This run uses the ASAP7 PDK with modified .lib files. The gates' delay, capacitance and power values were changed, so the results differ from those of the original ASAP7. The other PDK files (.lef, .gds, wire RC) are unchanged.

**config.mk**
```make
export PLATFORM = asap7
export DESIGN_NAME = cacheline_adapter
export DESIGN_NICKNAME = d
export VERILOG_FILES = /design/src/rtl/cache_types_pkg.sv /design/src/rtl/cacheline_adapter.sv
export SDC_FILE = /design/constraint.sdc
export NUM_CORES = 1
export LEC_CHECK = 0
export ABC_CLOCK_PERIOD_IN_PS = 350
export BUFFER_PORTS_ARGS = -buffer_cell BUFx2_ASAP7_75t_R
export CAP_MARGIN = 20
export CELL_PAD_IN_SITES_DETAIL_PLACEMENT = 0
export CELL_PAD_IN_SITES_GLOBAL_PLACEMENT = 2
export CORE_MARGIN = 1.5
export CORE_UTILIZATION = 32
export CORNER = TC
export CTS_CLUSTER_DIAMETER = 8
export DETAILED_ROUTE_END_ITERATION = 16
export GPL_TIMING_DRIVEN = 1
export HOLD_SLACK_MARGIN = 5.0
export PLACE_DENSITY = 0.82
export SLEW_MARGIN = 20
export SYNTH_ARGS = -nofsm -noshare
export SYNTH_HDL_FRONTEND = slang
export SYNTH_SLANG_ARGS = --single-unit
export TC_NLDM_LIB_FILES = /design/modified/asap7sc7p5t_AO_RVT_TT_nldm_211120.lib /design/modified/asap7sc7p5t_INVBUF_RVT_TT_nldm_220122.lib /design/modified/asap7sc7p5t_OA_RVT_TT_nldm_211120.lib /design/modified/asap7sc7p5t_SIMPLE_RVT_TT_nldm_211120.lib /design/modified/asap7sc7p5t_SEQ_RVT_TT_nldm_220123.lib
export TNS_END_PERCENT = 50
```
**constraint.sdc**
```tcl
# times in ps, capacitances in fF
create_clock -name clk -period 350 [get_ports clk]
set_input_delay 35 -clock clk [delete_from_list [all_inputs] [get_ports clk]]
set_output_delay 35 -clock clk [all_outputs]
set_load 1 [all_outputs]
```
**src/rtl/cache_types_pkg.sv**
```systemverilog
// rtl/cache_types_pkg.sv - shared widths and adapter state encoding for the cache line adapter
package cache_types_pkg;

    localparam int LINE_W = 256;
    localparam int BEAT_W = 64;
    localparam int BEATS  = 4;

    // Beat index of the final beat of a line transfer.
    localparam logic [1:0] LAST_BEAT = 2'(BEATS - 1);

    typedef enum logic [1:0] {
        IDLE  = 2'd0,
        READ  = 2'd1,
        WRITE = 2'd2,
        DONE  = 2'd3
    } adapter_state_t;

endpackage

```
**src/rtl/cacheline_adapter.sv**
```systemverilog
// rtl/cacheline_adapter.sv - bridges a 256-bit cache line port to a 64-bit four-beat memory burst port
//
// Purpose: a line fill collects four 64-bit memory beats into the line buffer;
// a write-back latches a 256-bit line and replays it as four beats. The cache
// sees a single one-cycle resp_o per line transfer.
//
// Ports:
//   clk, rst     clock, synchronous active-high reset
//   line_i       write-back line from cache
//   line_o       line buffer contents (fill result) to cache
//   address_i    line address from cache
//   read_i       cache line-read request (level, held until resp_o)
//   write_i      cache line-write request (level, held until resp_o)
//   resp_o       one-cycle completion pulse to cache
//   burst_i      read beat from memory
//   burst_o      write beat to memory
//   address_o    line-aligned burst address to memory
//   read_o       memory burst read request
//   write_o      memory burst write request
//   resp_i       memory beat acknowledge, one per beat
module cacheline_adapter
    import cache_types_pkg::*;
(
    input  logic              clk,
    input  logic              rst,
    input  logic [LINE_W-1:0] line_i,
    output logic [LINE_W-1:0] line_o,
    input  logic [31:0]       address_i,
    input  logic              read_i,
    input  logic              write_i,
    output logic              resp_o,
    input  logic [BEAT_W-1:0] burst_i,
    output logic [BEAT_W-1:0] burst_o,
    output logic [31:0]       address_o,
    output logic              read_o,
    output logic              write_o,
    input  logic              resp_i
);

    adapter_state_t    state_q, state_d;
    logic [1:0]        cnt_q, cnt_d;
    logic [LINE_W-1:0] buf_q, buf_d;
    logic [31:0]       addr_q, addr_d;

    // Bit offset of the current beat inside the line buffer.
    logic [7:0]        beat_ofs;
    assign beat_ofs = {cnt_q, 6'b0};

    always_ff @(posedge clk) begin
        if (rst) begin
            state_q <= IDLE;
            cnt_q   <= 2'd0;
            buf_q   <= '0;
            addr_q  <= '0;
        end else begin
            state_q <= state_d;
            cnt_q   <= cnt_d;
            buf_q   <= buf_d;
            addr_q  <= addr_d;
        end
    end

    always_comb begin
        state_d = state_q;
        cnt_d   = cnt_q;
        buf_d   = buf_q;
        addr_d  = addr_q;
        read_o  = 1'b0;
        write_o = 1'b0;
        resp_o  = 1'b0;
        burst_o = '0;

        unique case (state_q)
            IDLE: begin
                // Write wins over read; resp_i is deliberately not looked at here.
                if (write_i) begin
                    buf_d   = line_i;
                    addr_d  = address_i;
                    cnt_d   = 2'd0;
                    state_d = WRITE;
                end else if (read_i) begin
                    addr_d  = address_i;
                    cnt_d   = 2'd0;
                    state_d = READ;
                end
            end

            READ: begin
                read_o = 1'b1;
                if (resp_i) begin
                    buf_d[beat_ofs +: BEAT_W] = burst_i;
                    cnt_d = cnt_q + 2'd1;
                    if (cnt_q == LAST_BEAT) begin
                        state_d = DONE;
                    end
                end
            end

            WRITE: begin
                write_o = 1'b1;
                burst_o = buf_q[beat_ofs +: BEAT_W];
                if (resp_i) begin
                    cnt_d = cnt_q + 2'd1;
                    if (cnt_q == LAST_BEAT) begin
                        state_d = DONE;
                    end
                end
            end

            DONE: begin
                // Requests are not sampled here: the cache is still holding the
                // level it raised for the transfer that just completed.
                resp_o  = 1'b1;
                cnt_d   = 2'd0;
                state_d = IDLE;
            end

            default: begin
                state_d = IDLE;
            end
        endcase
    end

    assign address_o = {addr_q[31:5], 5'b0};
    assign line_o    = buf_q;

endmodule

```
**asap7_excerpts/config.mk**
```make
# Excerpt of asap7/config.mk
# The design's config.mk overrides what is set with ?=.
export DONT_USE_CELLS          = *x1p*_ASAP7* *xp*_ASAP7*
export DONT_USE_CELLS          += SDF* ICG*
export IO_PLACER_H             ?= M4
export IO_PLACER_V             ?= M5
export MIN_ROUTING_LAYER       ?= M2
export MIN_CLK_ROUTING_LAYER   ?= M4
export MAX_ROUTING_LAYER       ?= M7
```
**asap7_excerpts/tech.lef**
```lef
# Excerpt of asap7/lef/asap7_tech_1x_201209.lef
LAYER M1
  TYPE ROUTING ;
  DIRECTION VERTICAL ;
  PITCH 0.036 ;
  WIDTH 0.018 ;
END M1
LAYER M2
  TYPE ROUTING ;
  DIRECTION HORIZONTAL ;
  WIDTH 0.018 ;
  PITCH 0.045 0.036 ;
END M2
LAYER M3
  TYPE ROUTING ;
  DIRECTION VERTICAL ;
  PITCH 0.036 ;
  WIDTH 0.018 ;
END M3
LAYER M4
  TYPE ROUTING ;
  DIRECTION HORIZONTAL ;
  PITCH 0.048 ;
  WIDTH 0.024 ;
END M4
LAYER M5
  TYPE ROUTING ;
  DIRECTION VERTICAL ;
  PITCH 0.048 ;
  WIDTH 0.024 ;
END M5
LAYER M6
  TYPE ROUTING ;
  DIRECTION HORIZONTAL ;
  PITCH 0.064 ;
  WIDTH 0.032 ;
END M6
LAYER M7
  TYPE ROUTING ;
  DIRECTION VERTICAL ;
  PITCH 0.064 ;
  WIDTH 0.032 ;
  TYPE ROUTING ;
  DIRECTION VERTICAL ;
END M7
# Excerpt of asap7/lef/asap7sc7p5t_28_R_1x_220121a.lef
SITE asap7sc7p5t
  CLASS CORE ;
  SIZE 0.054 BY 0.270 ;
END asap7sc7p5t
```
**asap7_excerpts/setRC.tcl**
```tcl
# Excerpt of asap7/setRC.tcl
# kohm/um and fF/um, for estimates until the routed wires are extracted.
set_layer_rc -layer M2 -resistance 4.62311E-02 -capacitance 1.84542E-01
set_layer_rc -layer M3 -resistance 3.63251E-02 -capacitance 1.53955E-01
set_layer_rc -layer M4 -resistance 2.03083E-02 -capacitance 1.89434E-01
set_layer_rc -layer M5 -resistance 1.93005E-02 -capacitance 1.71593E-01
set_layer_rc -layer M6 -resistance 1.18619E-02 -capacitance 1.76146E-01
set_layer_rc -layer M7 -resistance 1.25311E-02 -capacitance 1.47030E-01
set_wire_rc -signal -resistance 3.23151E-02 -capacitance 1.73323E-01
set_wire_rc -clock -resistance 5.13971E-02 -capacitance 1.44549E-01
```
**asap7_excerpts/modified/cells.lib**
```liberty
/* Modified .lib (not the original ASAP7 values) */
/* Excerpt of the modified library that the flow read. Cells: for some kinds of gate, the type with
   the most total area after synthesis of the first run. It also covers part of the worst setup path
   after layout of the first run. Delay tables are given for some arcs of that path, cut to the rows
   and columns near its slews and loads. Where several tables fit an arc's edges, the slowest sets
   its delay; tables that set no delay on this path are left out. Further tables are examples, with
   their first few index points only. Units and nominal conditions, the same in each file, are given
   once. Other cells, attributes and tables are omitted. */
/* /design/modified/asap7sc7p5t_AO_RVT_TT_nldm_211120.lib (modified) */
library (asap7sc7p5t_AO_RVT_TT_nldm_211120) {
  delay_model : table_lookup;
  capacitive_load_unit (1,ff);
  leakage_power_unit : "1pW";
  time_unit : "1ps";
  voltage_unit : "1V";
  nom_voltage : 0.7;
  lu_table_template (delay_template_7x7_x1) {
    variable_1 : input_net_transition;
    variable_2 : total_output_net_capacitance;
  }
  power_lut_template (power_template_7x7_x1) {
    variable_1 : input_transition_time;
    variable_2 : total_output_net_capacitance;
  }
  cell (AOI211x1_ASAP7_75t_R) {
    area : 0.17496;
    leakage_power () {
      value : 158.169;
    }
    pin (Y) {
      direction : output;
      function : "(!A1 * !B * !C) + (!A2 * !B * !C)";
      timing () {
        related_pin : "A1";
        timing_sense : negative_unate;
        timing_type : combinational;
        cell_rise (delay_template_7x7_x1) {
          index_1 ("5, 10, 20");
          index_2 ("0.72, 1.44, 2.88");
          values ( \
            "20.5919, 27.0962, 40.0325", \
            "22.6116, 29.1333, 42.0927", \
            "25.9709, 32.5717, 45.5458" \
          );
        }
      }
      internal_power () {
        related_pin : "C";
        when : "(!A1 * !A2 * !B)";
        rise_power (power_template_7x7_x1) {
          index_1 ("5, 10, 20");
          index_2 ("0.72, 1.44");
          values ( \
            "0.217022, 0.219871", \
            "0.211715, 0.214463", \
            "0.207322, 0.210286" \
          );
        }
      }
    }
    pin (A1) {
      direction : input;
      capacitance : 0.591373;
    }
    pin (A2) {
      direction : input;
      capacitance : 0.651642;
    }
    pin (B) {
      direction : input;
      capacitance : 0.634084;
    }
    pin (C) {
      direction : input;
      capacitance : 0.694217;
    }
  }
}
/* /design/modified/asap7sc7p5t_INVBUF_RVT_TT_nldm_220122.lib (modified) */
library (asap7sc7p5t_INVBUF_RVT_TT_nldm_211120) {
  lu_table_template (delay_template_7x7_x1) {
    variable_1 : input_net_transition;
    variable_2 : total_output_net_capacitance;
  }
  cell (BUFx12f_ASAP7_75t_R) {
    area : 0.26244;
    pin (Y) {
      direction : output;
      function : "A";
      timing () {
        related_pin : "A";
        timing_sense : positive_unate;
        timing_type : combinational;
        cell_fall (delay_template_7x7_x1) {
          index_1 ("10, 20");
          index_2 ("11.52, 23.04, 46.08");
          values ( \
            "20.0785, 23.9564, 30.8039", \
            "23.5011, 27.3521, 34.2036" \
          );
        }
      }
    }
    pin (A) {
      direction : input;
      capacitance : 2.27259;
    }
  }
  cell (BUFx2_ASAP7_75t_R) {
    area : 0.0729;
    leakage_power () {
      value : 319.237;
    }
    pin (Y) {
      direction : output;
      function : "A";
    }
    pin (A) {
      direction : input;
      capacitance : 0.518251;
    }
  }
  cell (BUFx6f_ASAP7_75t_R) {
    area : 0.1458;
    pin (Y) {
      direction : output;
      function : "A";
      timing () {
        related_pin : "A";
        timing_sense : positive_unate;
        timing_type : combinational;
        cell_fall (delay_template_7x7_x1) {
          index_1 ("20, 40, 80, 160");
          index_2 ("2.88, 5.76");
          values ( \
            "20.8352, 23.0093", \
            "26.7282, 29.0103", \
            "34.8669, 37.351", \
            "45.8825, 48.6631" \
          );
        }
      }
    }
    pin (A) {
      direction : input;
      capacitance : 1.16678;
    }
  }
  cell (INVx1_ASAP7_75t_R) {
    area : 0.04374;
    leakage_power () {
      value : 130.455;
    }
    pin (Y) {
      direction : output;
      function : "!A";
      timing () {
        related_pin : "A";
        timing_sense : negative_unate;
        timing_type : combinational;
        cell_rise (delay_template_7x7_x1) {
          index_1 ("5, 10, 20");
          index_2 ("0.72, 1.44, 2.88");
          values ( \
            "8.21951, 11.7111, 18.5348", \
            "10.3522, 13.8229, 20.6024", \
            "13.7959, 18.1696, 25.1859" \
          );
        }
      }
    }
    pin (A) {
      direction : input;
      capacitance : 0.483544;
    }
  }
}
/* /design/modified/asap7sc7p5t_OA_RVT_TT_nldm_211120.lib (modified) */
library (asap7sc7p5t_OA_RVT_TT_nldm_211120) {
  lu_table_template (delay_template_7x7_x1) {
    variable_1 : input_net_transition;
    variable_2 : total_output_net_capacitance;
  }
  cell (OA211x2_ASAP7_75t_R) {
    area : 0.11664;
    leakage_power () {
      value : 415.129;
    }
    pin (Y) {
      direction : output;
      function : "(A1 * B * C) + (A2 * B * C)";
      timing () {
        related_pin : "C";
        timing_sense : positive_unate;
        timing_type : combinational;
        when : "(A1 * !A2 * B)";
        cell_rise (delay_template_7x7_x1) {
          index_1 ("10, 20, 40, 80");
          index_2 ("1.44, 2.88");
          values ( \
            "28.0153, 32.1273", \
            "29.8568, 33.9599", \
            "33.0662, 37.1848", \
            "38.1441, 42.3654" \
          );
        }
      }
    }
    pin (A1) {
      direction : input;
      capacitance : 0.419759;
    }
    pin (A2) {
      direction : input;
      capacitance : 0.444541;
    }
    pin (B) {
      direction : input;
      capacitance : 0.338678;
    }
    pin (C) {
      direction : input;
      capacitance : 0.34783;
    }
  }
}
/* /design/modified/asap7sc7p5t_SIMPLE_RVT_TT_nldm_211120.lib (modified) */
library (asap7sc7p5t_SIMPLE_RVT_TT_nldm_211120) {
  lu_table_template (delay_template_7x7_x1) {
    variable_1 : input_net_transition;
    variable_2 : total_output_net_capacitance;
  }
  power_lut_template (power_template_7x7_x1) {
    variable_1 : input_transition_time;
    variable_2 : total_output_net_capacitance;
  }
  cell (AND3x1_ASAP7_75t_R) {
    area : 0.08748;
    leakage_power () {
      value : 138.041;
    }
    pin (Y) {
      direction : output;
      function : "(A * B * C)";
      timing () {
        related_pin : "A";
        timing_sense : positive_unate;
        timing_type : combinational;
        cell_rise (delay_template_7x7_x1) {
          index_1 ("5, 10, 20");
          index_2 ("0.72, 1.44, 2.88");
          values ( \
            "28.0361, 32.8776, 41.1574", \
            "29.6947, 34.5967, 42.7814", \
            "33.3633, 38.1244, 46.3898" \
          );
        }
      }
      internal_power () {
        related_pin : "C";
        rise_power (power_template_7x7_x1) {
          index_1 ("5, 10");
          index_2 ("0.72, 1.44");
          values ( \
            "0.0846118, 0.0883027", \
            "0.0818294, 0.0853512" \
          );
        }
      }
    }
    pin (A) {
      direction : input;
      capacitance : 0.483599;
    }
    pin (B) {
      direction : input;
      capacitance : 0.453472;
    }
    pin (C) {
      direction : input;
      capacitance : 0.452878;
    }
  }
  cell (MAJx3_ASAP7_75t_R) {
    area : 0.1458;
    leakage_power () {
      value : 349.399;
    }
    pin (Y) {
      direction : output;
      function : "(A * B) + (A * C) + (B * C)";
      timing () {
        related_pin : "A";
        timing_sense : positive_unate;
        timing_type : combinational;
        cell_rise (delay_template_7x7_x1) {
          index_1 ("5, 10");
          index_2 ("1.44, 2.88");
          values ( \
            "38.8324, 43.7972", \
            "41.2113, 46.1705" \
          );
        }
      }
    }
    pin (A) {
      direction : input;
      capacitance : 0.597018;
    }
    pin (B) {
      direction : input;
      capacitance : 1.12882;
    }
    pin (C) {
      direction : input;
      capacitance : 0.958532;
    }
  }
  cell (NAND2x1_ASAP7_75t_R) {
    area : 0.08748;
    leakage_power () {
      value : 178.822;
    }
    pin (Y) {
      direction : output;
      function : "(!A) + (!B)";
    }
    pin (A) {
      direction : input;
      capacitance : 0.742637;
    }
    pin (B) {
      direction : input;
      capacitance : 0.742748;
    }
  }
  cell (NAND2x2_ASAP7_75t_R) {
    area : 0.1458;
    pin (Y) {
      direction : output;
      function : "(!A) + (!B)";
      timing () {
        related_pin : "B";
        timing_sense : negative_unate;
        timing_type : combinational;
        cell_rise (delay_template_7x7_x1) {
          index_1 ("20, 40, 80");
          index_2 ("1.44, 2.88");
          values ( \
            "20.4452, 25.7173", \
            "27.3377, 34.4225", \
            "37.13, 46.9647" \
          );
        }
      }
    }
    pin (A) {
      direction : input;
      capacitance : 1.44154;
    }
    pin (B) {
      direction : input;
      capacitance : 1.52964;
    }
  }
  cell (NOR2x1_ASAP7_75t_R) {
    area : 0.08748;
    leakage_power () {
      value : 123.094;
    }
    pin (Y) {
      direction : output;
      function : "(!A * !B)";
      timing () {
        related_pin : "A";
        timing_sense : negative_unate;
        timing_type : combinational;
        cell_rise (delay_template_7x7_x1) {
          index_1 ("5, 10");
          index_2 ("0.72, 1.44");
          values ( \
            "15.5735, 20.2814", \
            "18.0966, 22.8416" \
          );
        }
      }
    }
    pin (A) {
      direction : input;
      capacitance : 0.881197;
    }
    pin (B) {
      direction : input;
      capacitance : 0.895118;
    }
  }
  cell (OR5x1_ASAP7_75t_R) {
    area : 0.11664;
    leakage_power () {
      value : 124.452;
    }
    pin (Y) {
      direction : output;
      function : "(A) + (B) + (C) + (D) + (E)";
      timing () {
        related_pin : "A";
        timing_sense : positive_unate;
        timing_type : combinational;
        cell_rise (delay_template_7x7_x1) {
          index_1 ("5, 10, 20");
          index_2 ("0.72, 1.44, 2.88");
          values ( \
            "27.1277, 32.4359, 42.1847", \
            "29.9676, 35.2338, 44.9539", \
            "35.3953, 40.6221, 50.3067" \
          );
        }
      }
    }
    pin (A) {
      direction : input;
      capacitance : 0.444328;
    }
    pin (B) {
      direction : input;
      capacitance : 0.403914;
    }
    pin (C) {
      direction : input;
      capacitance : 0.402485;
    }
    pin (D) {
      direction : input;
      capacitance : 0.403027;
    }
    pin (E) {
      direction : input;
      capacitance : 0.435112;
    }
  }
  cell (TIELOx1_ASAP7_75t_R) {
    area : 0.04374;
    leakage_power () {
      value : 3.49329;
    }
    pin (L) {
      direction : output;
      function : "0";
    }
  }
  cell (XNOR2x2_ASAP7_75t_R) {
    area : 0.16038;
    leakage_power () {
      value : 600.804;
    }
    pin (Y) {
      direction : output;
      function : "(A * B) + (!A * !B)";
      timing () {
        related_pin : "A";
        timing_sense : positive_unate;
        timing_type : combinational;
        when : "B";
        cell_rise (delay_template_7x7_x1) {
          index_1 ("5, 10, 20");
          index_2 ("1.44, 2.88");
          values ( \
            "27.7067, 32.3826", \
            "29.1675, 33.8428", \
            "32.012, 36.6718" \
          );
        }
      }
    }
    pin (A) {
      direction : input;
      capacitance : 0.914296;
    }
    pin (B) {
      direction : input;
      capacitance : 0.883927;
    }
  }
}
/* /design/modified/asap7sc7p5t_SEQ_RVT_TT_nldm_220123.lib (modified) */
library (asap7sc7p5t_SEQ_RVT_TT_nldm_220123) {
  lu_table_template (delay_template_7x7) {
    variable_1 : input_net_transition;
    variable_2 : total_output_net_capacitance;
  }
  power_lut_template (passive_power_template_7x1) {
    variable_1 : input_transition_time;
  }
  cell (DFFHQNx1_ASAP7_75t_R) {
    area : 0.2916;
    leakage_power () {
      value : 340.011;
    }
    pin (QN) {
      direction : output;
      function : "IQN";
    }
    pin (CLK) {
      direction : input;
      capacitance : 0.34181;
      internal_power () {
        when : "(!D * !QN)";
        fall_power (passive_power_template_7x1) {
          index_1 ("5, 10, 20");
          values ( \
            "0.510715, 0.50766, 0.50241" \
          );
        }
      }
    }
    pin (D) {
      direction : input;
      capacitance : 0.402352;
    }
    ff (IQN,IQNN) {
      clocked_on : "CLK";
      next_state : "!D";
    }
  }
  cell (DFFHQNx3_ASAP7_75t_R) {
    area : 0.32076;
    pin (QN) {
      direction : output;
      function : "IQN";
      timing () {
        related_pin : "CLK";
        timing_sense : non_unate;
        timing_type : rising_edge;
        cell_fall (delay_template_7x7) {
          index_1 ("5, 10, 20");
          index_2 ("2.88, 5.76");
          values ( \
            "95.9748, 106.684", \
            "98.353, 109.071", \
            "102.88, 113.597" \
          );
        }
      }
    }
    pin (CLK) {
      direction : input;
      capacitance : 0.342189;
    }
    pin (D) {
      direction : input;
      capacitance : 0.40225;
    }
    ff (IQN,IQNN) {
      clocked_on : "CLK";
      next_state : "!D";
    }
  }
}
```
Results with the modified .lib:
# Yosys cells after proc, flatten, opt, wreduce, memory -nomap -nowiden
# Cells that the tools add are included.
# classes
add_sub_neg,2
eq_ne,9
shift,3
n_mux,19
n_reduce_logical,8
# ops
operator,count
$mux 256,2
$pmux 256 s2,1
$bwmux 256,1
$shift 64x10->256 const A,1
$shiftx 256x9->64,1
$shiftx 64x10->256,1
$mux 32,2
$mux 64,1
$mux 2,7
$pmux 2 s3,2
$neg 8->10,1
$eq 2x2->1 const B,3
$reduce_and 3->1,2
$ne 2x1->1 const B,2
$ne 2x2->1 const B,2
$reduce_and 2->1,2
$reduce_bool 2->1,2
$mux 1,3
$ne 3x3->1 const B,1
$add 2x1->2 const B,1
$eq 2x1->1 const B,1
$logic_not 2->1,1
$reduce_or 2->1,1
# totals
ff_bits,292
input_bits,357
output_inout_bits,355
word_cells,45

# Longest topological paths before layout
# Gate-level depths: netlist of the first run.
# depth
depth_word,5
depth_mapped,7
ltp_nobuf,5

# Worst setup path after synthesis of the first run
# No wires, ideal clock.
# synth_path
path_kind,reg2reg
startpoint,register cnt_q[1]
endpoint,register buf_q[20] (netlist: line_o[20])
setup_time_ps,27.0
t_arrival_ps,298.0
required_ps,323.0
setup_slack_ps,25.0
path_stages_with_launch,7
path_buffers,2
period_less_slack_ps,325.0
path_cell_list,DFFHQNx1 -> INVx1 -> OR5x1 -> BUFx3 -> BUFx6f -> AND3x1 -> AOI211x1
# synth_between
elab_chain_cells,5
word_cells_on_any_way,6
cone_classes,1 x add/sub; 2 x shift; 3 x mux
# synth_rtl
element,line,source
from (decl),cacheline_adapter.sv:41,"logic [1:0] cnt_q, cnt_d;"
from (signal assigned),cacheline_adapter.sv:57,cnt_q <= cnt_d;
$neg 8->10 *,cacheline_adapter.sv:91,buf_d[beat_ofs +: BEAT_W] = burst_i;
$shiftx 64x10->256 or $shift 64x10->256 (tied branches),cacheline_adapter.sv:91,
$bwmux 256 *,cacheline_adapter.sv:91,
$mux 256 *,cacheline_adapter.sv:90,if (resp_i) begin
$pmux 256 s2 *,cacheline_adapter.sv:73,unique case (state_q)
to (signal assigned),cacheline_adapter.sv:58,buf_q <= buf_d;
to (decl),cacheline_adapter.sv:42,"logic [LINE_W-1:0] buf_q, buf_d;"
# Mark *: on every way between the ends. The rest lies on a longest branch, timed or not. The select of a mux whose other input is x is not followed.
# A chain may end at the register's enable or synchronous reset.

# Worst setup path in the final report of the first run
# layout_path
startpoint,register cnt_q[0]
endpoint,output burst_o[1]
# layout_between
elab_chain_cells,2
# layout_rtl
element,line,source
$shiftx 256x9->64,cacheline_adapter.sv:101,burst_o = buf_q[beat_ofs +: BEAT_W];
$mux 64,cacheline_adapter.sv:73,
to (decl),cacheline_adapter.sv:33,"output logic [BEAT_W-1:0] burst_o,"
# No other way between the ends.

# Cells and area after synthesis of the first run, for the excerpt's cell types
# synth_cell_usage
cell_type,count,area_um2
DFFHQNx1,287,83.689
AOI211x1,256,44.790
AND3x1,259,22.657
OA211x2,156,18.196
BUFx2,200,14.580
NAND2x1,159,13.909
INVx1,290,12.685
BUFx6f,24,3.499
OR5x1,4,0.467
NOR2x1,4,0.350
XNOR2x2,1,0.160
MAJx3,1,0.146
TIELOx1,1,0.044
types not in the excerpt (17),388,50.651
all cells,2030,265.823

# Cell delays on the worst setup path of the routed design of the first run
# With extracted wires. A load is pins plus wire; the timer also models wire resistance, so a delay can differ from the table's value at that load.
# layout_path_start
path_kind,reg2out
launch_clock_arrival_ps,96.7
# layout_path_arcs
cell_type,arc,edges,input_wire_delay_ps,input_transition_ps,fanout,load_fF,cell_delay_ps
DFFHQNx3,CLK -> QN,rise -> fall,0.0,12.6,4,4.45,105.3
BUFx6f,A -> Y,fall -> fall,0.3,49.9,3,5.36,30.5
BUFx12f,A -> Y,fall -> fall,0.6,12.5,6,14.60,19.9
BUFx12f,A -> Y,fall -> fall,3.4,18.7,13,23.21,24.3
NAND2x2,B -> Y,fall -> rise,6.9,29.6,1,0.41,19.4
OA211x2,C -> Y,rise -> rise,0.0,28.2,1,1.83,32.1
OA21x2,A1 -> Y,rise -> rise,0.5,17.2,1,1.59,25.0
BUFx6f,A -> Y,rise -> rise,0.2,12.9,1,1.97,16.2
# layout_capture
t_arrival_ps,381.5
required_ps,315.0
setup_slack_ps,-66.5

Results with the modified .lib:
==> qor.csv, run 1 <==
metric,value,unit
status,"complete, but fails checks",
maximum vdd drop,4.362,mV
Post-Route Setup TNS,-9429,ps
first-pass GRT wire length,16200,µm
internal power,0.001998,W
clk_skew,7.920,ps
Unique masters post-synth,30,
drt drc,0,
core area,823.7,µm²
layout cell share with drive strength beyond 1,59.58,%
min Tclk post-route,416.5,ps
Die ar.,0.001013,mm²
Synth Area per Inst,0.1309,µm²
Logic pwr share,31.7,%
endpoints failing setup,319,
Area Growth Syn to Fin,57.80,%
Nets,3910,
Clock power frac,32.7,%
top-count cell post-synth,INVx1,
routed vias,29190,
Tot Pwr,0.002973,W
Placer Congestion,0.5863,
# diodes,0,
Crit Path Max Fanout,13,
FP Rows,106,
"Req. time, crit path",315,ps
Max Cap Viol,0,
Via density,7.596,
Highest Clock Rate,2401,MHz
Post-DP HPWL,8102,µm
CTS tree,done,
Final Core Density,50.92,%
GRT Total Usage,13.11,%
fin cells,3843,
largest net degree at the start of global routing,77,
Root Buffer Master,BUFx8,
Buffers on Ports,701,
type of origin of the critical path,flop,
failing checks,setup timing,
Die X,31.82,µm
Hold WC Path Type,input port to flop,
RSZ-0062 raised after global routing,yes,
"Reg clk slew, reported paths",13,ps
commonest register cell after synthesis,DFFHQNx1,
dpl cells,2842,
sequential fraction of design power,35.6,%
Setup Crit Path Kind,flop to primary output,
Top Ports,712,
Mapped Cells,2030,
Power Density,7088,mW/mm²
height of the die,31.82,µm
share of the synthesized area in the top cell type,31.48,%
sequential share of the synthesized area,31.48,%
Initial DRT Pass Iterations,4,
WL per Instance,3.208,µm
mapped cell area,265.8,µm²
relative slew slack,22.23,%
total grt overflow,0,
Pleak,860.0,nW
final wirelength,12330,µm
initial DRC count,560,
period utilization,119.0,%
Least-Margin Pin Slew,248.9,ps
switching pwr,0.0009750,W
vias in the first global route,25360,
"Hold Violations, Final",0,
filler instances,4161,
CP arrival,382,ps
pre-CTS setup slack,-28.72,ps
leading area contributor after synthesis,DFFHQNx1,
clock latency on the worst-skew pair,97,ps
"top cells by count, synth","INVx1 (290), DFFHQNx1 (287), AND3x1 (259)",
synth top area cells,"DFFHQNx1 (31%), AOI211x1 (17%), AOI22x1 (14%), AND3x1 (8.5%), OA211x2 (6.8%)",
H-tree levels,1,
"Async S/R FF share, synth",0,%
Final Max Tran Viols,0,
Yosys warnings,1,
CTS Buffer Depth,3,
sw frac,32.79,%
CTS Buf Count,31,
Final WS setup,-66.54,ps
crit end category,primary output,
Final ANT Viol Nets,0,
Initial Util,32.27,%
synthesis-stage register bit count,287,
clk sinks,287,
==> registers in the layout (all words and copies together) (netlist names) <==
register and count:
cnt_q 2, state_q 2, line_o 256, addr_q 27
==> critical path: stages (launching register included) <==
cell and delay [ps]:
DFFHQNx3 105, BUFx6f 31, BUFx12f 20, BUFx12f 24
NAND2x2 19, OA211x2 32, OA21x2 25, BUFx6f 16
==> worst paths after layout <==
kind	startpoint	end	slack [ps]	depth (start not counted)
worst min-delay path	line_i[255]	line_o[255]$_SDFFE_PP0P_	3	4
worst min register to register	line_o[241]$_SDFFE_PP0P_	line_o[241]$_SDFFE_PP0P_	102	2
worst max register to register	cnt_q[0]$_SDFFE_PP0P_	line_o[222]$_SDFFE_PP0P_	-58	8
worst max-delay path	cnt_q[0]$_SDFFE_PP0P_	burst_o[1]	-67	7
==> metrics by stage <==
step	hold WS (ps)	area (µm²)
floorplan	56.90	266.0
global placement	66.45	314.9
detailed placement	66.70	314.9
CTS	-28.93	387.6
global route	4.024	419.5
finish	3.259	419.5
==> area by class of cell <==
type                    instances  area [µm²]  share of cell area, %
clock buffers                  39       11.72                  2.795
clock inverters                18       3.222                 0.7682
inverters                     291       12.87                  3.069
multi-input cells            1187       152.0                  36.24
flip-flops and latches        287       83.73                  19.96
well taps                     266       7.757                  1.849
tie cells                       5      0.2187                0.05214
repair buffers               1750       147.9                  35.27
==> power groups by stage <==
stage,logic [W],registers (W),clock network (W)
6_report,0.000944,0.00106,0.000972
5_1_grt,0.000993,0.00106,0.00101
4_1_cts,0.000871,0.00105,0.000974
3_5_place_dp,0.000728,0.00107,0
3_3_place_gp,0.000724,0.00107,0
2_1_floorplan,0.000473,0.00106,0
==> timing repair <==
action                                  CTS  global route
pin swaps                                42            83
setup buffers                            37            47
hold endpoints to repair                286           253
gates cloned                             24            26
hold buffers                            594           229
endpoints found under the setup margin  297           322
gates resized for setup                 192           199
==> kinds of logic after synthesis <==
family	Yosys count	share of synthesized area, %
buffers and inverters	555	13.08
xor gates and xnor gates	1	0.06033
other	1	0.01645
adders and majority gates	1	0.05485
and+or+nand+nor	439	14.54
AOI/OAI and AO/OA	746	40.76
DFF	287	31.48
==> routing by layer <==
metal / vias up / routed length [µm] / global-route usage, %
M1: 10300 / - / -
M2: 15760 / 4188 / 28.52
M3: 2576 / 5794 / 26.42
M4: 553 / 1729 / 5.586
M5: 6 / 608 / 3.370
M6: 0 / 7 / 0
M7: - / 0 / 0
==> cell usage in the layout (no fill, tap or decap), types with 3 or more instances in the layout <==
| master | count |
|---|---|
| BUFx10 | 7 |
| BUFx2 | 1478 |
| AND2x2 | 3 |
| BUFx24 | 4 |
| BUFx12f | 57 |
| TIELOx1 | 5 |
| OA211x2 | 156 |
| INVx3 | 5 |
| CKINVDCx5p33 | 4 |
| INVx1 | 286 |
| BUFx3 | 111 |
| AOI211x1 | 256 |
| INVx6 | 4 |
| INVx4 | 3 |
| AOI22x1 | 256 |
| OA21x2 | 70 |
| NOR2x1 | 3 |
| BUFx6f | 83 |
| BUFx4 | 3 |
| NAND2x2 | 74 |
| BUFx4f | 12 |
| AND3x1 | 258 |
| NAND2x1 | 85 |
| BUFx16f | 30 |
| AND4x2 | 4 |
| AO21x1 | 3 |
| BUFx8 | 3 |
| DFFHQNx1 | 285 |
Power figures use the tool's default switching activity.
==> inputs of run 2 (changes only) <==
Settings changed: MAX_ROUTING_LAYER set to M5.
Results with the modified .lib:
==> qor.csv, run 2 (synthesis results as in run 1) <==
metric,value,unit
Top Ports,712,
first-pass GRT wire length,16380,µm
Die ar.,0.001013,mm²
clk sinks,287,
final wirelength,11870,µm
CTS tree,done,
CP arrival,456,ps
Setup Crit Path Kind,flop to flop,
Pleak,771.7,nW
clock latency on the worst-skew pair,87,ps
drt drc,0,
min Tclk post-route,403.0,ps
Root Buffer Master,BUFx8,
largest net degree at the start of global routing,67,
Post-DP HPWL,8058,µm
status,"complete, but fails checks",
Tot Pwr,0.002899,W
# diodes,0,
Power Density,7315,mW/mm²
Hold WC Path Type,input port to flop,
Final Max Tran Viols,0,
vias in the first global route,25190,
Final ANT Viol Nets,0,
total grt overflow,0,
Final WS setup,-52.99,ps
Initial Util,32.27,%
Placer Congestion,0.6467,
Highest Clock Rate,2481,MHz
core area,823.7,µm²
CTS Buffer Depth,3,
H-tree levels,2,
crit-path max cell delay,91,ps
GRT Total Usage,17.39,%
period utilization,115.1,%
CTS Buf Count,34,
layout cell share with drive strength beyond 1,56.22,%
CP top delay family,buffers and inverters,
CP cell instances,BUFx6f -> BUFx3 -> BUFx3 -> INVx3 -> BUFx3 -> AND4x2 -> BUFx3 -> AOI22x1 -> AOI211x1,
endpoints failing setup,344,
clk_skew,8.346,ps
Via density,7.678,
failing checks,setup timing,
routed vias,27840,
RSZ-0062 raised after global routing,yes,
Initial DRT Pass Iterations,6,
maximum vdd drop,3.129,mV
relative slew slack,31.58,%
Worst path slowest cell,DFFHQNx3,
Die X,31.82,µm
hold slack,9.677,ps
Least-Margin Pin Slew,219.0,ps
initial DRC count,555,
"Hold Violations, Final",0,
Buffers on Ports,701,
height of the die,31.82,µm
Largest register FFs,256,
Crit path buffers/inverters,6,
"Reg clk slew, reported paths",12,ps
FP Rows,106,
Crit Path Max Fanout,18,
type of origin of the critical path,flop,
Max Cap Viol,0,
crit end category,flop,
WL per Instance,3.274,µm
Area Growth Syn to Fin,49.10,%
"most common cell after layout, fill and taps aside",BUFx2,
most frequent cells in the layout,"BUFx2 (1337), INVx1 (287), DFFHQNx1 (285)",
Nets,3693,
"Req. time, crit path",403,ps
most frequent CP cell,BUFx3,
==> run 2: changes by cell type in the layout (fill, tap and decap cells not counted), moves of 4 or more <==
cell / change
BUFx2: -141
BUFx10: -4
BUFx12f: -20
NAND2x1: +21
BUFx6f: -31
BUFx8: +4
BUFx3: -31
NAND2x2: -21
==> run 2: path summary, 6_finish.rpt <==
| path | start | end | slack [ps] | depth (start not counted) |
|---|---|---|---|---|
| min | line_i[84] | line_o[84]$_SDFFE_PP0P_ | 10 | 4 |
| max | cnt_q[0]$_SDFFE_PP0P_ | line_o[110]$_SDFFE_PP0P_ | -53 | 9 |
| min reg2reg | addr_q[14]$_SDFFE_PP0P_ | addr_q[14]$_SDFFE_PP0P_ | 101 | 2 |
| max reg2reg | cnt_q[0]$_SDFFE_PP0P_ | line_o[110]$_SDFFE_PP0P_ | -53 | 9 |
==> run 2: what timing repair did <==
item                                    4_1_cts  5_1_grt
gates cloned                                 31        7
hold buffers                                593       61
endpoints found under the hold margin       285      213
resized for setup                           176       63
pin swaps                                    25       19
endpoints found under the setup margin      281      349
setup buffers                                33        8
==> run 2: layer usage <==
metal	up-vias	GRT usage, %	wire, µm
M1	9869	-	-
M2	15270	29.17	4271
M3	2225	27.00	5574
M4	480	4.742	1367
M5	0	4.250	659
M6	0	-	0
M7	-	-	0
==> run 2: layout make-up <==
class | count | area (µm²)
Sequential cell | 287 | 83.73
Tap cell | 266 | 7.757
Timing Repair Buffer | 1530 | 125.8
Tie cell | 5 | 0.2187
Fill cell | 4176 | 427.4
Clock buffer | 40 | 11.40
Inverter | 291 | 12.90
Clock inverter | 20 | 3.995
Multi-Input combinational cell | 1187 | 150.5
==> run 2: stage by stage <==
| step | cell area (µm²) | utilization [%] | instances | setup TNS, ps | worst slack, ps |
|---|---|---|---|---|---|
| final | 396.3 | 48.12 | 3626 | -13011 | -52.99 |
| after global routing | 396.3 | 48.12 | 3626 | -15706 | -60.94 |
| after CTS | 387.9 | 47.09 | 3552 | -11724 | -48.27 |
| after detailed placement | 314.4 | 38.17 | 2835 | -47.48 | -7.359 |
| after global placement | 314.4 | 38.17 | 2835 | -4.641 | -4.641 |
| after floorplan | 266.0 | - | 2034 | 0 | 25.04 |
==> run 2: tightest hold or removal path, stage by stage <==
cell and delay [ps]:
BUFx2 14, BUFx2 19, AOI22x1 16, AOI211x1 25
==> run 2: report_power, final <==
| group | total (W) | internal, W | switching, W |
|---|---|---|---|
| logic | 0.000877 | 0.000418 | 0.000458 |
| registers | 0.00106 | 0.000989 | 0.0000685 |
| clock network | 0.000965 | 0.000530 | 0.000436 |
| total | 0.00290 | 0.00194 | 0.000962 |
==> inputs of run 3 (changes only) <==
Settings changed: CORE_ASPECT_RATIO set to 2.
Results with the modified .lib:
==> qor.csv, run 3 (synthesis results as in run 1) <==
metric,value,unit
status,"complete, but fails checks",
failing checks,setup timing,
Max Cap Viol,0,
Via density,7.551,
largest net degree at the start of global routing,143,
type of origin of the critical path,flop,
RSZ-0062 raised after global routing,yes,
routed vias,27550,
Pleak,731.5,nW
total grt overflow,0,
Largest register FFs,256,
Least-Margin Pin Slew,248.9,ps
clock latency on the worst-skew pair,89,ps
Die ar.,0.001023,mm²
"most common cell after layout, fill and taps aside",BUFx2,
Final ANT Viol Nets,0,
drt drc,0,
initial DRC count,482,
Worst path slowest cell,DFFHQNx3,
CTS Buffer Depth,3,
# diodes,0,
crit end category,primary output,
Tot Pwr,0.002593,W
final wirelength,12220,µm
Power Density,6641,mW/mm²
R2R Path End,line_o[89]$_SDFFE_PP0P_,
Final Cell Area,390.5,µm²
Root Buffer Master,BUFx8,
reg-to-reg startpoint,cnt_q[0]$_SDFFE_PP0P_,
R2R Setup Slk,-52,ps
FP Rows,150,
Hold WC Path Type,input port to flop,
filler instances,4122,
Hold Crit Endpoint,line_o[172]$_SDFFE_PP0P_,
"Reg clk slew, reported paths",15,ps
grt M3 use,30.01,%
Placer Congestion,0.6550,
maximum vdd drop,3.069,mV
core area,824.5,µm²
clk sinks,287,
CP arrival,375,ps
M2 global-route usage,26.96,%
fin cells,3648,
height of the die,43.76,µm
Die X,23.38,µm
FF+latch area,83.73,µm²
r2r worst-path depth,8,
Highest Clock Rate,2439,MHz
Crit. Startpoint,cnt_q[0]$_SDFFE_PP0P_,
period utilization,117.2,%
"Req. time, crit path",315,ps
GRT Total Usage,17.54,%
Crit path buffers/inverters,4,
Top Ports,712,
CP cell instances,BUFx6f -> BUFx12f -> BUFx16f -> NAND2x2 -> OA211x2 -> OA21x2 -> BUFx3,
vias in the first global route,24830,
CTS Buf Count,19,
clk_skew,8.751,ps
CP top delay family,buffers and inverters,
most frequent cells in the layout,"BUFx2 (1361), INVx1 (288), DFFHQNx1 (285)",
Setup Crit Path Kind,flop to primary output,
crit-path max cell delay,97,ps
"Hold Violations, Final",0,
Global Route M4 Usage,4.865,%
Final WS setup,-60.07,ps
Nets,3693,
Hold Startpoint,line_i[172],
global-route layer with the greatest usage,M3,
endpoints failing setup,321,
relative slew slack,22.23,%
WL per Instance,3.350,µm
multi-input logic area,150.4,µm²
Initial Util,32.24,%
Final Core Density,47.36,%
placed inst area,315.1,µm²
Area Growth Syn to Fin,46.90,%
Final Max Tran Viols,0,
CTS tree,done,
Initial DRT Pass Iterations,4,
Post-DP HPWL,8213,µm
dpl cells,2860,
min Tclk post-route,410.1,ps
layout cell share with drive strength beyond 1,55.97,%
first-pass GRT wire length,16800,µm
Buffers on Ports,701,
pre-CTS setup slack,-9.964,ps
H-tree levels,1,
Hold Path Depth,4,
Crit Path Max Fanout,10,
## run 3: cell types whose count changed in the layout (fill, tap and decap cells not counted), sizes merged
cell,delta
CKINVDC,-1
INV,-7
BUF,-4
## run 3: through the flow
| step | hold slack, ps | setup TNS [ps] |
|---|---|---|
| floorplan | 56.90 | 0 |
| global route | 4.737 | -12814 |
| finish | 3.968 | -9669 |
| CTS | -23.12 | -8633 |
| detailed placement | 63.09 | -456.5 |
| global placement | 61.57 | -250.0 |
## run 3: layer usage
layer  vias up  wire, µm
M7           -         0
M6           0         0
M5           0       479
M4         315      1357
M3        2189      6307
M2       15180      4077
M1        9857         -
## run 3: worst reg2reg max path, delay by kind of cell, from the launching register on
kind / cells / stage delay (ps)
and+or+nand+nor: 2 / 120
DFF: 1 / 97
buffers and inverters: 5 / 132
AOI/OAI and AO/OA: 1 / 23
## run 3: worst max path at each step
stage / slack (ps) / cells after the start / to
after floorplan: 25 / 6 / line_o[20]$_SDFFE_PP0P_
after global placement: -8 / 6 / burst_o[4]
after detailed placement: -10 / 6 / line_o[66]$_SDFFE_PP0P_
after CTS: -58 / 7 / burst_o[7]
after global routing: -70 / 7 / burst_o[46]
final: -60 / 7 / burst_o[44]
## run 3: report_power, final
| part | internal, W | leakage, nW | switching [W] |
|---|---|---|---|
| Combinational | 0.000432 | 608 | 0.000470 |
| Clock | 0.000281 | 27.2 | 0.000360 |
| Sequential | 0.000983 | 96.3 | 0.0000666 |
## run 3: cell type report
class	count	area share, %
timing repair buffer	1545	32.14
sequential	287	21.44
multi-input combinational	1187	38.52
tap	300	2.240
clock buffer	21	1.508
tie	5	0.05601
clock inverter	12	0.7990
inverter	291	3.293
## run 3: timing repair
| action | CTS | global route |
|---|---|---|
| hold buffers | 590 | 102 |
| endpoints found under the hold margin | 287 | 233 |
| pin swaps | 68 | 48 |
| cloned | 23 | 6 |
| endpoints found under the setup margin | 271 | 328 |
| resized for setup | 130 | 47 |
| setup buffers | 28 | 4 |
